$ cat src/rtl/uart_pkg.sv
// Shared UART definitions.
// Purpose: the data width and the stored-entry layout used by the receiver,
//          the receive FIFO and the future transmit FIFO.
// Contents:
//   UART_DATA_W      - width of a UART data byte
//   uart_rx_entry_t  - one stored frame: error flag plus data byte
package uart_pkg;

  localparam int UART_DATA_W = 8;

  typedef struct packed {
    logic                   err;
    logic [UART_DATA_W-1:0] data;
  } uart_rx_entry_t;

endpackage : uart_pkg

$ cat src/rtl/uart_fifo_mem.sv
// Register-array storage for the UART FIFOs.
// Purpose: DEPTH entries of uart_rx_entry_t with one synchronous write port
//          and one asynchronous (combinational) read port.
// Ports:
//   clk_i    - clock
//   rst_ni   - synchronous active-low reset, clears every entry to zero
//   we_i     - write enable
//   waddr_i  - write address
//   wdata_i  - write data
//   raddr_i  - read address
//   rdata_o  - read data, combinational from raddr_i
module uart_fifo_mem
  import uart_pkg::*;
#(
  parameter int DEPTH = 16
) (
  input  logic                       clk_i,
  input  logic                       rst_ni,
  input  logic                       we_i,
  input  logic [$clog2(DEPTH)-1:0]   waddr_i,
  input  uart_rx_entry_t             wdata_i,
  input  logic [$clog2(DEPTH)-1:0]   raddr_i,
  output uart_rx_entry_t             rdata_o
);

  localparam int ADDR_W = $clog2(DEPTH);

  uart_rx_entry_t mem_q [DEPTH];

  // Entries are cleared on reset so the head outputs read zero before the
  // first write.
  for (genvar gi = 0; gi < DEPTH; gi++) begin : g_entry
    always_ff @(posedge clk_i) begin
      if (!rst_ni) begin
        mem_q[gi] <= '0;
      end else if (we_i && (waddr_i == ADDR_W'(gi))) begin
        mem_q[gi] <= wdata_i;
      end
    end
  end

  assign rdata_o = mem_q[raddr_i];

endmodule : uart_fifo_mem

$ cat src/rtl/uart_rx_fifo.sv
// UART receive buffer.
// Purpose: captures each completed frame (data byte + error status) on the
//          rising edge of the receiver's done indication, stores it in a
//          circular FIFO and presents the oldest entry through a
//          first-word-fall-through valid/ready interface. Reports occupancy
//          and a sticky overflow flag.
// Optional feature: define UART_RX_FIFO_ALMOST_FULL_EN to add the registered
//          almost_full_o output (high when count_o >= AF_THRESH).
// Ports:
//   rx_clk_i       - clock shared with the receiver
//   rst_ni         - synchronous active-low reset
//   rx_data_i      - received byte
//   rx_done_i      - frame-complete level/pulse; its rising edge pushes
//   rx_error_i     - parity/stop error, may pulse any time during the frame
//   flush_i        - discard all entries and the pending error
//   rd_ready_i     - consumer accepts the head entry
//   rd_valid_o     - head entry available
//   rd_data_o      - head entry data
//   rd_error_o     - head entry error flag
//   count_o        - occupancy 0..DEPTH
//   full_o/empty_o - occupancy flags
//   overflow_o     - sticky: a frame was dropped because the FIFO was full
//   overflow_clr_i - clears overflow_o
//   almost_full_o  - (optional) count_o >= AF_THRESH
module uart_rx_fifo
  import uart_pkg::*;
#(
  parameter int DEPTH     = 16,
  parameter int AF_THRESH = 12
) (
  input  logic                       rx_clk_i,
  input  logic                       rst_ni,
  input  logic [UART_DATA_W-1:0]     rx_data_i,
  input  logic                       rx_done_i,
  input  logic                       rx_error_i,
  input  logic                       flush_i,
  input  logic                       rd_ready_i,
  output logic                       rd_valid_o,
  output logic [UART_DATA_W-1:0]     rd_data_o,
  output logic                       rd_error_o,
  output logic [$clog2(DEPTH):0]     count_o,
  output logic                       full_o,
  output logic                       empty_o,
  output logic                       overflow_o,
  input  logic                       overflow_clr_i
`ifdef UART_RX_FIFO_ALMOST_FULL_EN
  ,
  output logic                       almost_full_o
`endif
);

  localparam int PTR_W = $clog2(DEPTH);
  localparam int CNT_W = PTR_W + 1;

  if (DEPTH < 2 || (DEPTH & (DEPTH - 1)) != 0) begin : g_bad_depth
    $error("uart_rx_fifo: DEPTH must be a power of two and at least 2");
  end

  logic             done_q;
  logic             err_acc_q,   err_acc_d;
  logic             overflow_q,  overflow_d;
  logic [PTR_W-1:0] wr_ptr_q,    wr_ptr_d;
  logic [PTR_W-1:0] rd_ptr_q,    rd_ptr_d;
  logic [CNT_W-1:0] count_q,     count_d;

  logic           push;
  logic           pop;
  logic           full;
  logic           empty;
  logic           push_accept;
  logic           push_drop;
  uart_rx_entry_t wr_entry;
  uart_rx_entry_t head_entry;

  assign full  = (count_q == CNT_W'(DEPTH));
  assign empty = (count_q == '0);

  // One push per done level, however long the receiver holds it.
  assign push = rx_done_i && !done_q;
  assign pop  = !empty && rd_ready_i;

  // When full, a simultaneous pop frees the slot the push needs. Flush
  // swallows the push without counting it as an overflow.
  assign push_accept = push && !flush_i && (!full || pop);
  assign push_drop   = push && !flush_i && full && !pop;

  // An error seen on the push cycle itself belongs to that frame.
  assign wr_entry.err  = err_acc_q | rx_error_i;
  assign wr_entry.data = rx_data_i;

  always_comb begin
    err_acc_d  = err_acc_q;
    overflow_d = overflow_q;
    wr_ptr_d   = wr_ptr_q;
    rd_ptr_d   = rd_ptr_q;
    count_d    = count_q;

    if (flush_i) begin
      err_acc_d = 1'b0;
      wr_ptr_d  = '0;
      rd_ptr_d  = '0;
      count_d   = '0;
    end else begin
      // Every push closes the frame's error window, dropped or not.
      if (push) begin
        err_acc_d = 1'b0;
      end else if (rx_error_i) begin
        err_acc_d = 1'b1;
      end

      if (push_accept) begin
        wr_ptr_d = wr_ptr_q + PTR_W'(1);
      end
      if (pop) begin
        rd_ptr_d = rd_ptr_q + PTR_W'(1);
      end

      if (push_accept && !pop) begin
        count_d = count_q + CNT_W'(1);
      end else if (pop && !push_accept) begin
        count_d = count_q - CNT_W'(1);
      end

      // Clear first so that a new overflow in the same cycle wins.
      if (overflow_clr_i) begin
        overflow_d = 1'b0;
      end
      if (push_drop) begin
        overflow_d = 1'b1;
      end
    end
  end

  always_ff @(posedge rx_clk_i) begin
    if (!rst_ni) begin
      done_q     <= 1'b0;
      err_acc_q  <= 1'b0;
      overflow_q <= 1'b0;
      wr_ptr_q   <= '0;
      rd_ptr_q   <= '0;
      count_q    <= '0;
    end else begin
      done_q     <= rx_done_i;
      err_acc_q  <= err_acc_d;
      overflow_q <= overflow_d;
      wr_ptr_q   <= wr_ptr_d;
      rd_ptr_q   <= rd_ptr_d;
      count_q    <= count_d;
    end
  end

  uart_fifo_mem #(
    .DEPTH (DEPTH)
  ) u_mem (
    .clk_i   (rx_clk_i),
    .rst_ni  (rst_ni),
    .we_i    (push_accept),
    .waddr_i (wr_ptr_q),
    .wdata_i (wr_entry),
    .raddr_i (rd_ptr_q),
    .rdata_o (head_entry)
  );

  assign rd_valid_o = !empty;
  assign rd_data_o  = head_entry.data;
  assign rd_error_o = head_entry.err;
  assign count_o    = count_q;
  assign full_o     = full;
  assign empty_o    = empty;
  assign overflow_o = overflow_q;

`ifdef UART_RX_FIFO_ALMOST_FULL_EN
  if (AF_THRESH < 1 || AF_THRESH > DEPTH) begin : g_bad_af_thresh
    $error("uart_rx_fifo: AF_THRESH must be within 1..DEPTH");
  end

  logic almost_full_q;

  // Registered from next-state count so it tracks count_o cycle for cycle.
  always_ff @(posedge rx_clk_i) begin
    if (!rst_ni) begin
      almost_full_q <= 1'b0;
    end else begin
      almost_full_q <= (count_d >= CNT_W'(AF_THRESH));
    end
  end

  assign almost_full_o = almost_full_q;
`endif

endmodule : uart_rx_fifo

$ cat config.mk
export PLATFORM = ihp-sg13g2
export DESIGN_NAME = uart_rx_fifo
export DESIGN_NICKNAME = d
export VERILOG_FILES = /design/src/rtl/uart_pkg.sv /design/src/rtl/uart_fifo_mem.sv /design/src/rtl/uart_rx_fifo.sv
export SDC_FILE = /design/constraint.sdc
export NUM_CORES = 1
export LEC_CHECK = 0
export BUFFER_PORTS_ARGS = -buffer_cell sg13g2_buf_4
export CAP_MARGIN = 20
export CORE_MARGIN = 22
export CORE_UTILIZATION = 50
export DETAILED_ROUTE_END_ITERATION = 8
export HOLD_SLACK_MARGIN = 0.02
export PLACE_DENSITY = 0.66
export SYNTH_ARGS = -nofsm -noshare
export SYNTH_HDL_FRONTEND = slang
export SYNTH_SLANG_ARGS = --single-unit
export TNS_END_PERCENT = 30
$ cat constraint.sdc
create_clock -name rx_clk_i -period 3.3 [get_ports rx_clk_i]
set_input_delay 0.165 -clock rx_clk_i [delete_from_list [all_inputs] [get_ports rx_clk_i]]
set_output_delay 0.165 -clock rx_clk_i [all_outputs]
set_load 0.02 [all_outputs]
Word-level counts from Yosys, hierarchy flattened:

Memory sizes are Yosys's and may differ from the RTL's. A register that Yosys moved wholly into a read port is not among the register bits.
Cells that the tools add are included.

* add/subtract/negate cells: 4
* equality and inequality tests: 16
* mux-type cells: 71
* bitwise logic cells: 19
* reduce and logical (&&, ||, !) cells: 38

Operators with widths (count)
* 9-bit 2-to-1 mux: 16
* 1-bit 2-to-1 mux: 51
* 4-bit == test (second input constant): 8
* 1-bit logical AND: 24
* 1-bit OR: 17
* 4-bit by 3-bit == test with 1-bit output (second input constant): 4
* 5-bit 2-to-1 mux: 2
* 4-bit by 1-bit adder with 4-bit output (second input constant): 2
* 4-bit by 2-bit == test with 1-bit output (second input constant): 2
* 4-bit 2-to-1 mux: 2
* 1-bit zero test: 6
* 5-bit by 1-bit adder with 5-bit output (second input constant): 1
* 5-bit == test (second input constant): 1
* 5-bit zero test: 1
* 5-bit by 1-bit subtractor with 5-bit output (second input constant): 1
* 4-bit by 1-bit == test with 1-bit output (second input constant): 1
* 4-bit zero test: 1
* 2-bit nonzero test: 2
* 3-bit OR reduction: 1
* 1-bit inverter: 2
* 2-bit AND reduction: 1
* 2-bit OR reduction: 1
* 1-bit logical OR: 1

* register bits after elaboration: 16
* memory bits (writable): 144
* input bits: 15
* output and inout port bits: 18
* logic and storage cells: 155
* memories: 1

Memories
* u_mem.mem_q: depth 16, bits a word 9, read ports 1, clocked after Yosys merged registers in 1, wr ports 16, RTL line uart_fifo_mem.sv:28 `uart_rx_entry_t mem_q [DEPTH];`

Longest topological paths before layout:

Gate-level depths: netlist of run 1.

* word-level depth: 10
* gate-level depth with buffers: 9
* mapped depth without buffers: 5

By module:

A second synthesis of run 1 with hierarchy kept.

* cells, all modules: 679
* area total of the unflattened synthesis: 15084.1 sq um

By module, submodules not included
* uart_fifo_mem: instances 1, cells an instance 588, area an instance 13565.6 sq um, seq. area each 7054.4 sq um
* uart_rx_fifo: instances 1, cells an instance 91, area an instance 1518.5 sq um, seq. area each 783.8 sq um

Worst setup path after synthesis of run 1:

Ideal clock, no wire load.

* path kind: register to register
* start point: register count_q[0] (netlist: count_o[0])
* end point: memory u_mem.mem_q[15][0] in the netlist's numbering
* library setup time: 119 ps
* data arrival time: 1259 ps
* data required time: 3181 ps
* slack: 1922 ps
* stages on the path, launching flop included: 10
* path buffers: 4
* clock period less this slack: 1378 ps
* cells stage by stage: dfrbpq_1 buf_16 or4_1 buf_4 o21ai_1 or2_1 buf_8 nor3_2 buf_8 mux2_1

RTL lines
* start, declared: RTL line uart_rx_fifo.sv:64 `logic [CNT_W-1:0] count_q, count_d;`
* start signal, assigned: RTL line uart_rx_fifo.sv:148 `count_q <= count_d;`
* end, declared: RTL line uart_fifo_mem.sv:28

==> results of run 1 <==
synth_stat cells (all sizes together):
master  number  area share, %
dfrbpq     164             52
and2       138            8.0
mux2       136             16
buf         74            4.9
mux4        45             11
nand2       29            1.4
nor2        28            1.3
a21o        10           0.82
nand2b      10           0.58
a21oi        7           0.41
nand3        7           0.41
nor2b        7           0.48
inv          6           0.21
nand4        6           0.42
nor3         5           0.43
o21ai        4           0.23
or2          4           0.24
xnor2        4           0.37
xor2         4           0.37
nor4         3           0.28
a221oi       2           0.19
and3         2           0.16
a22oi        1          0.070
or3          1          0.082
or4          1          0.093
tiehi        1          0.047
layout make-up:
type	instances	area [sq um]	area share, %
clock inverters	4	21.77	0.1163
repair buffers	120	1212	6.473
flip-flops and latches	164	8034	42.91
clock buffers	49	1504	8.033
tie cells	164	1190	6.357
inverters	6	32.66	0.1744
multi-input cells	454	6730	35.94
registers in the layout, indices dropped and copies added (netlist names), named ones only:
| name | cells |
|---|---|
| rd_ptr_q | 4 |
| count_o | 5 |
| err_acc_q | 1 |
| wr_ptr_q | 4 |
| u_mem.mem_q | 144 |
| overflow_o | 1 |
| done_q | 1 |
power by group:
part | internal (mW) | switching [mW]
registers | 2.71 | 0.00459
clock network | 1.44 | 0.652
logic | 0.0651 | 0.0961
total | 4.21 | 0.753
cells by family after synthesis:
kind of cell    Yosys count
simple gates            241
mux                     181
compound gates           24
other cells               1
xor+xnor                  8
flops                   164
buf+inv                  80
metrics by stage:
step	setup WS (ns)	util (%)
after floorplan	1.922	-
after global routing	1.153	61.13
after CTS	1.179	60.97
final	1.208	61.13
after detailed placement	1.431	55.51
after global placement	1.465	55.51
worst max-delay path: stages, from the launching register on:
cell and delay, ns:
dfrbpq_1 0.38, buf_1 0.25, buf_1 0.32, mux4_1 0.32
mux4_1 0.20, buf_4 0.10
how the worst max path moves through the flow:
stage               startpoint            endpoint  slack, ns  depth (start not counted)
floorplan           count_o[0]  u_mem.mem_q[15][0]       1.92                          9
global placement     rx_done_i  u_mem.mem_q[13][8]       1.47                          7
detailed placement  count_o[3]  u_mem.mem_q[14][5]       1.43                          6
CTS                  flip-flop        rd_data_o[1]       1.18                          5
global route         flip-flop        rd_data_o[1]       1.15                          5
finish               flip-flop        rd_data_o[1]       1.21                          5
layer usage:
layer	up-vias	part of all wire [%]	wire, microns	GRT usage, %
Metal5	-	0.039	11	0
Metal4	4	2.2	618	0.2837
Metal3	98	44	12260	12.35
Metal2	2586	54	15280	19.67
Metal1	2948	-	-	-
layout by cell type (no fill, tap or decap), types with 3 or more instances in the layout:
cell           netlist  final
a21o_1              10     10
a21oi_1              7      7
and2_1             138    138
buf_1               47     76
buf_16               1     16
buf_4               10     32
buf_8                6     33
dfrbpq_1           164    164
dlygate4sd3_1        0     12
inv_1                6     10
mux2_1             136    136
mux4_1              45     45
nand2_1             28     28
nand2b_1            10     10
nand3_1              7      7
nand4_1              6      6
nor2_1              28     28
nor2b_1              4      4
nor2b_2              3      3
nor3_2               3      3
o21ai_1              4      4
or2_1                3      3
tiehi                1    164
xnor2_1              4      4
xor2_1               4      4
==> results.sh, run 1 <==
export IMPL_drv_fanout=1
export IMPL_cts_root_buf="buf_8"
export IMPL_htree_levels=5
export IMPL_min_period_over_period_pct=63.40
export IMPL_powerDensity_mw_per_mm2=265.1
export IMPL_place_area_sq_mm=0.01700
export IMPL_synthMuxAreaShare_pct=26.86
export IMPL_outcome="complete, but fails checks"
export IMPL_placed_cells=896
export IMPL_viasPerCell=5.865
export IMPL_antenna_cells=0
export IMPL_synth_xor_area_share_pct=0.7459
export IMPL_grt_antenna_before_repair=0
export IMPL_reg2reg_depth=6
export IMPL_ctsResizeCount=0
export IMPL_holdWs_ns=0.1608
export IMPL_regToRegStartpoint="count_o[3]"
export IMPL_finalSetupViolCount=0
export IMPL_min_period_ns=2.092
export IMPL_syn_cell_area_sq_mm=0.01557
export IMPL_dieArea_sq_mm=0.04860
export IMPL_finClkSkew_ns=0.01901
export IMPL_timing_rr_end="u_mem.mem_q[12][0]"
export IMPL_min_path_cells=3
export IMPL_crit_required_ns=3.13
export IMPL_post_cts_setup_buffers=0
export IMPL_wire_per_inst_microns=29.31
export IMPL_synth_compound_area_share_pct=1.713
export IMPL_wirelength_mm=28.17
export IMPL_worstMarginPinSlew_ns=0.5933
export IMPL_clock_sinks=164
export IMPL_clk_latency_ns=0.38
export IMPL_crit_fanout=8
export IMPL_worstHoldStart="rx_error_i"
export IMPL_nets=974
export IMPL_cts_inserted_buffers=49
export IMPL_io_buffer_count=32
export IMPL_pin_count=33
export IMPL_vias=5636
export IMPL_holdBufCountCts=9
export IMPL_die_w_microns=220.5
export IMPL_cts_tree="built"
export IMPL_route_detailed_drc=0
export IMPL_cp_end_kind="primary output"
export IMPL_rows=46
export IMPL_grt_max_degree=17
export IMPL_first_pass_iters=4
export IMPL_yosysUniqueCellTypes=35
export IMPL_area_delta_synth_final_pct=20.28
export IMPL_synth_comb_area_leader="multiplexers"
export IMPL_place_gp_congestion=0.4850
export IMPL_setup_tns_ns=0
export IMPL_overflow=0
export IMPL_clk_path_buf_depth=3
export IMPL_syn_inst=699
export IMPL_hold_path_class="in2reg"
export IMPL_syn_avg_cell_area_sq_um=22.27
export IMPL_violations="fanout limit"
export IMPL_finalHoldViolations=0
export IMPL_drt_iter0_drc=274
export IMPL_first_global_vias=6084
export IMPL_fin_cells=961
export IMPL_ys_warn_count=1
export IMPL_fillers=1492
export IMPL_maxSlewHeadroom_pct=76.34
export IMPL_ant_nets=0
export IMPL_synth_seq_area_share_pct=51.61
export IMPL_worstHoldEndpoint="u_mem.mem_q[6][8]"
export IMPL_yosys_register_bits=164
export IMPL_dpl_hpwl_mm=20.81
export IMPL_core_sq_mm=0.03063
export IMPL_final_cell_area_sq_mm=0.01872
export IMPL_tapCellCount=0
export IMPL_maxSlewViolCount=0
export IMPL_worstSetupPathType="reg2out"
export IMPL_finalPower_mw=4.965
export IMPL_grt_pass1_wl_mm=43.21
export IMPL_peakVddDrop_v=0.003022
export IMPL_max_cap_violations=0
export IMPL_start_kind="flip-flop"
export IMPL_clkTransAtPathRegs_ns=0.03
export IMPL_rrSetupSlack_ns=1.43
export IMPL_grt_usage_pct=7.866
export IMPL_p_leak_nw=868.2
export IMPL_die_h_microns=220.5
export IMPL_start_util_pct=50.82
export IMPL_max_clock_freq_mhz=478.0
export IMPL_rsz0062_at_grt="false"
export IMPL_cp_data_arrival_time_ns=1.93
export IMPL_layout_drive_gt1_share_pct=9.365
export IMPL_synth_simple_area_share_pct=13.90
No activity file was read; power rests on OpenSTA's default activity.
==> run 2, diff against run 1 <==
PLACE_DENSITY = 0.69   (was 0.66)
clock period = 1.8 ns   (was 3.3 ns; I/O delays follow)
==> run 2 against run 1 <==
Against the previous run:
- the flow still finishes with violations (fanout limit)
- clock-buffer cell count unchanged
- sequential cell count unchanged
- clock skew fell by 0.014 ns
- sequential share of layout area decreased by 0.44 points
- combinational power grew 87%
- critical path type unchanged
- highest routed layer is now Metal4
==> results.sh, run 2 (synthesized netlist as in run 1, its figures left out) <==
export IMPL_finalSetupViolCount=0
export IMPL_finalPower_mw=9.107
export IMPL_seq_area_sq_mm=0.008036
export IMPL_post_cts_setup_buffers=0
export IMPL_start_kind="flip-flop"
export IMPL_hold_path_class="in2reg"
export IMPL_max_cap_violations=0
export IMPL_htree_levels=5
export IMPL_worstSetupPathType="reg2out"
export IMPL_setup_ws_ns=0.1502
export IMPL_worstMarginPinSlew_ns=0.4880
export IMPL_critical_path_max_stage_delay_ns=0.30
export IMPL_dp_slack_ns=0.1820
export IMPL_clk_latency_ns=0.37
export IMPL_drv_fanout=1
export IMPL_fillers=1466
export IMPL_die_h_microns=220.5
export IMPL_maxSlewViolCount=0
export IMPL_final_cell_mix="tiehi (164), dfrbpq_1 (163), and2_1 (138), mux2_1 (136), buf_1 (66)"
export IMPL_multi_input_area_sq_mm=0.006730
export IMPL_nets=983
export IMPL_fin_util_pct=61.78
export IMPL_cp_common_cell="mux4_1"
export IMPL_clock_sinks=164
export IMPL_use_metal4_pct=0
export IMPL_worstPathCellList="buf_1 > mux4_1 > mux4_1 > buf_4"
export IMPL_timing_rr_end="u_mem.mem_q[1][4]"
export IMPL_pin_count=33
export IMPL_maxSlewHeadroom_pct=80.54
export IMPL_grt_max_degree=17
export IMPL_tapCellCount=0
export IMPL_antenna_cells=0
export IMPL_die_w_microns=220.5
export IMPL_core_sq_mm=0.03063
export IMPL_io_buffer_count=32
export IMPL_top_usage_layer="Metal2"
export IMPL_largest_register_ffs=144
export IMPL_vias=5557
export IMPL_max_clock_freq_mhz=606.1
export IMPL_wirelength_mm=27.85
export IMPL_grt_util_metal3_pct=12.59
export IMPL_start_util_pct=50.82
export IMPL_rrSetupSlack_ns=0.17
export IMPL_p_leak_nw=862.9
export IMPL_worstHoldStart="rx_data_i[6]"
export IMPL_overflow=0
export IMPL_setup_tns_ns=0
export IMPL_crit_fanout=8
export IMPL_reg2reg_depth=7
export IMPL_place_gp_congestion=0.4754
export IMPL_peakVddDrop_v=0.008030
export IMPL_grt_usage_pct=7.862
export IMPL_dieArea_sq_mm=0.04860
export IMPL_regToRegStartpoint="count_o[3]"
export IMPL_drt_iter0_drc=209
export IMPL_cts_root_buf="buf_8"
export IMPL_cp_end_kind="primary output"
export IMPL_route_detailed_drc=0
export IMPL_outcome="complete, but fails checks"
export IMPL_layout_drive_gt1_share_pct=11.03
export IMPL_min_path_cells=3
export IMPL_min_period_over_period_pct=91.65
export IMPL_grt_pass1_wl_mm=43.05
export IMPL_min_period_ns=1.650
export IMPL_dpl_hpwl_mm=20.50
export IMPL_cts_inserted_buffers=49
export IMPL_first_pass_iters=4
export IMPL_crit_slowest_cell="mux4_1"
export IMPL_holdWs_ns=0.2939
export IMPL_rsz0062_at_grt="false"
export IMPL_clk_path_buf_depth=3
export IMPL_powerDensity_mw_per_mm2=481.3
export IMPL_ant_nets=0
export IMPL_finClkSkew_ns=0.005005
export IMPL_viasPerCell=5.729
export IMPL_violations="fanout limit"
export IMPL_wire_per_inst_microns=28.71
export IMPL_area_delta_synth_final_pct=21.55
export IMPL_worstHoldEndpoint="u_mem.mem_q[2][6]"
export IMPL_grt_antenna_before_repair=0
export IMPL_mostFrequentLayoutCell="tiehi"
export IMPL_first_global_vias=6056
export IMPL_rows=46
export IMPL_grt_util_metal2_pct=19.63
export IMPL_regMostFlops="u_mem.mem_q"
export IMPL_finalHoldViolations=0
export IMPL_cp_data_arrival_time_ns=1.56
export IMPL_clkTransAtPathRegs_ns=0.03
export IMPL_cts_tree="built"
export IMPL_crit_required_ns=1.71
[run 2: changes by cell type in the layout (fill, tap and decap cells not counted)]
cell,delta
buf_4,+3
dlygate4sd3_1,+3
dfrbpq_2,+1
buf_1,-10
dfrbpq_1,-1
buf_2,+9
buf_8,+4
[run 2: routing by layer]
layer   wire length, microns  part of all wire [%]
Metal5                     0                     0
Metal2                 15150                    54
Metal3                 12250                    44
Metal4                   458                   1.6
[run 2: area by class of cell]
cell class,count,share of cell area [%]
Sequential cell,164,42.47
Multi-Input combinational cell,454,35.56
Clock buffer,49,7.949
Timing Repair Buffer,129,7.441
Tie cell,164,6.290
Inverter,6,0.1726
Clock inverter,4,0.1151
[run 2: worst max-delay path by stage]
stage	startpoint	to	slack, ns	cells after the start
3_5_place_dp	count_o[0]	u_mem.mem_q[1][4]	0.18	7
3_3_place_gp	count_o[3]	u_mem.mem_q[15][8]	0.23	6
6_report	flip-flop	rd_data_o[6]	0.15	4
2_1_floorplan	count_o[0]	u_mem.mem_q[15][8]	0.42	9
5_1_grt	count_o[3]	u_mem.mem_q[1][1]	0.02	7
4_1_cts	flip-flop	rd_data_o[6]	0.02	4
[run 2: critical path: cells and delay by family, from the launching register on]
family	cells	cell delay, ns
mux	2	0.54
buf+inv	2	0.35
flops	1	0.29
[run 2: power by group]
group / internal, mW / switching (mW)
Clock: 2.64 / 1.20
Combinational: 0.123 / 0.178
Sequential: 4.96 / 0.00866
[run 2: stage by stage]
| step | area, sq um | std cells |
|---|---|---|
| finish | 18920 | 970 |
| global route | 18920 | 970 |
| CTS | 18920 | 970 |
| detailed placement | 17150 | 902 |
| global placement | 17150 | 902 |
| floorplan | 16750 | 862 |
[run 2: what timing repair did]
item	CTS	global route
hold buffers	15	0
endpoints found under the hold margin	28	0
endpoints found under the setup margin	1	2
resized for setup	1	1
==> run 3, diff against run 2 <==
PLACE_DENSITY = 0.66   (was 0.69)
clock period = 2.09 ns   (was 1.8 ns; I/O delays follow)
==> run 3 against run 2 <==
Against the previous run:
- the run still ends with fanout limit unresolved
- critical endpoint is now rd_data_o[7]
- largest cell class unchanged
- core utilization fell by 0.44 points
- largest power group unchanged
- power fell by 14%
- clock power decreased by 14%
==> results.sh, run 3 (synthesized netlist as in run 1, its figures left out) <==
export IMPL_cp_end_kind="primary output"
export IMPL_placed_cells=898
export IMPL_die_h_microns=220.5
export IMPL_nets=976
export IMPL_core_sq_mm=0.03063
export IMPL_grt_util_metal2_pct=19.62
export IMPL_setup_tns_ns=0
export IMPL_final_cell_mix="dfrbpq_1 (164), tiehi (164), and2_1 (138), mux2_1 (136), buf_1 (67)"
export IMPL_viasPerCell=5.709
export IMPL_grt_util_metal3_pct=12.86
export IMPL_min_path_cells=4
export IMPL_hold_path_class="in2reg"
export IMPL_crit_required_ns=1.99
export IMPL_drt_iter0_drc=237
export IMPL_worstMarginPinSlew_ns=0.5006
export IMPL_fin_cells=963
export IMPL_holdWs_ns=0.03160
export IMPL_powerDensity_mw_per_mm2=417.9
export IMPL_start_util_pct=50.82
export IMPL_crit_fanout=8
export IMPL_drt_metal2_wl_mm=15.09
export IMPL_antenna_cells=0
export IMPL_place_area_sq_mm=0.01707
export IMPL_grt_pass1_wl_mm=43.53
export IMPL_use_metal4_pct=0
export IMPL_grt_max_degree=17
export IMPL_clock_sinks=164
export IMPL_worstSetupPathType="reg2out"
export IMPL_first_global_vias=6087
export IMPL_wl_metal4_microns=312
export IMPL_finalSetupViolCount=0
export IMPL_area_delta_synth_final_pct=20.69
export IMPL_outcome="complete, but fails checks"
export IMPL_max_cap_violations=0
export IMPL_finalHoldViolations=0
export IMPL_violations="fanout limit"
export IMPL_maxSlewHeadroom_pct=80.03
export IMPL_clkTransAtPathRegs_ns=0.03
export IMPL_top_usage_layer="Metal2"
export IMPL_overflow=0
export IMPL_p_leak_nw=862.5
export IMPL_clk_latency_ns=0.38
export IMPL_first_pass_iters=4
export IMPL_grt_usage_pct=7.936
export IMPL_dieArea_sq_mm=0.04860
export IMPL_largest_register_ffs=144
export IMPL_cp_data_arrival_time_ns=1.74
export IMPL_ant_nets=0
export IMPL_io_buffer_count=32
export IMPL_start_kind="flip-flop"
export IMPL_min_period_ns=1.840
export IMPL_layout_drive_gt1_share_pct=10.49
export IMPL_rows=46
export IMPL_reg2reg_depth=6
export IMPL_fillers=1509
export IMPL_route_detailed_drc=0
export IMPL_cts_inserted_buffers=49
export IMPL_grt_antenna_before_repair=0
export IMPL_htree_levels=5
export IMPL_maxSlewViolCount=0
export IMPL_wire_per_inst_microns=29.01
export IMPL_clk_path_buf_depth=3
export IMPL_drv_fanout=1
export IMPL_min_period_over_period_pct=88.02
export IMPL_metal3WireLength_mm=12.54
export IMPL_wirelength_mm=27.94
export IMPL_peakVddDrop_v=0.008002
export IMPL_tapCellCount=0
export IMPL_vias=5498
export IMPL_rsz0062_at_grt="false"
export IMPL_dpl_hpwl_mm=20.42
export IMPL_cts_root_buf="buf_8"
export IMPL_regMostFlops="u_mem.mem_q"
export IMPL_pin_count=33
export IMPL_cts_tree="built"
export IMPL_max_clock_freq_mhz=543.6
export IMPL_place_gp_congestion=0.4848
export IMPL_die_w_microns=220.5
export IMPL_finClkSkew_ns=0.006023
export IMPL_post_cts_setup_buffers=0
export IMPL_final_cell_area_sq_mm=0.01879
run 3: cell types whose count changed in the layout (fill, tap and decap cells not counted), sizes merged:
cell         previous run  this run
dlygate4sd3            15        12
buf                   163       159
run 3: final timing paths:
| check | start | end | slack, ns |
|---|---|---|---|
| setup / recovery | flip-flop | rd_data_o[7] | 0.25 |
| hold / removal | rx_error_i | err_acc_q | 0.03 |
| setup reg to reg | count_o[3] | u_mem.mem_q[15][0] | 0.42 |
| hold reg to reg | rd_ptr_q[3] | rd_ptr_q[3] | 0.32 |
run 3: cell type report:
type | instances | area [sq um] | area share, %
clock inverters | 4 | 21.77 | 0.1159
flip-flops and latches | 164 | 8034 | 42.76
clock buffers | 49 | 1504 | 8.006
multi-input cells | 454 | 6730 | 35.82
tie cells | 164 | 1190 | 6.335
inverters | 6 | 32.66 | 0.1738
repair buffers | 122 | 1276 | 6.789
run 3: worst max-delay path: stages, from the launching register on:
cell and delay (ns):
dfrbpq_1 0.40, buf_8 0.19, buf_1 0.17, mux4_1 0.30
mux4_1 0.20, buf_4 0.09
run 3: per-stage QoR:
step / total power, mW / setup slack (ns) / utilization, %
floorplan: 4.482 / 0.7122 / -
global placement: 4.546 / 0.4816 / 55.72
detailed placement: 4.550 / 0.4110 / 55.72
CTS: 7.876 / 0.2054 / 61.34
global route: 8.050 / 0.1351 / 61.34
finish: 7.851 / 0.2504 / 61.34
run 3: what timing repair did:
item | 4_1_cts | 5_1_grt
endpoints found under the setup margin | 0 | 0
hold buffers | 12 | 0
resized for setup | 0 | 0
hold endpoints to repair | 31 | 0
run 3: where the power goes:
group          total, mW  switching, mW  internal [mW]
combinational      0.253          0.152          0.102
sequential          4.28        0.00677           4.27
clock               3.32           1.04           2.28
run 3: layer usage:
layer | up-vias | share of wire [%]
Metal2 | 2519 | 54
Metal4 | 0 | 1.1
Metal3 | 35 | 45
Metal1 | 2944 | -
Metal5 | - | 0
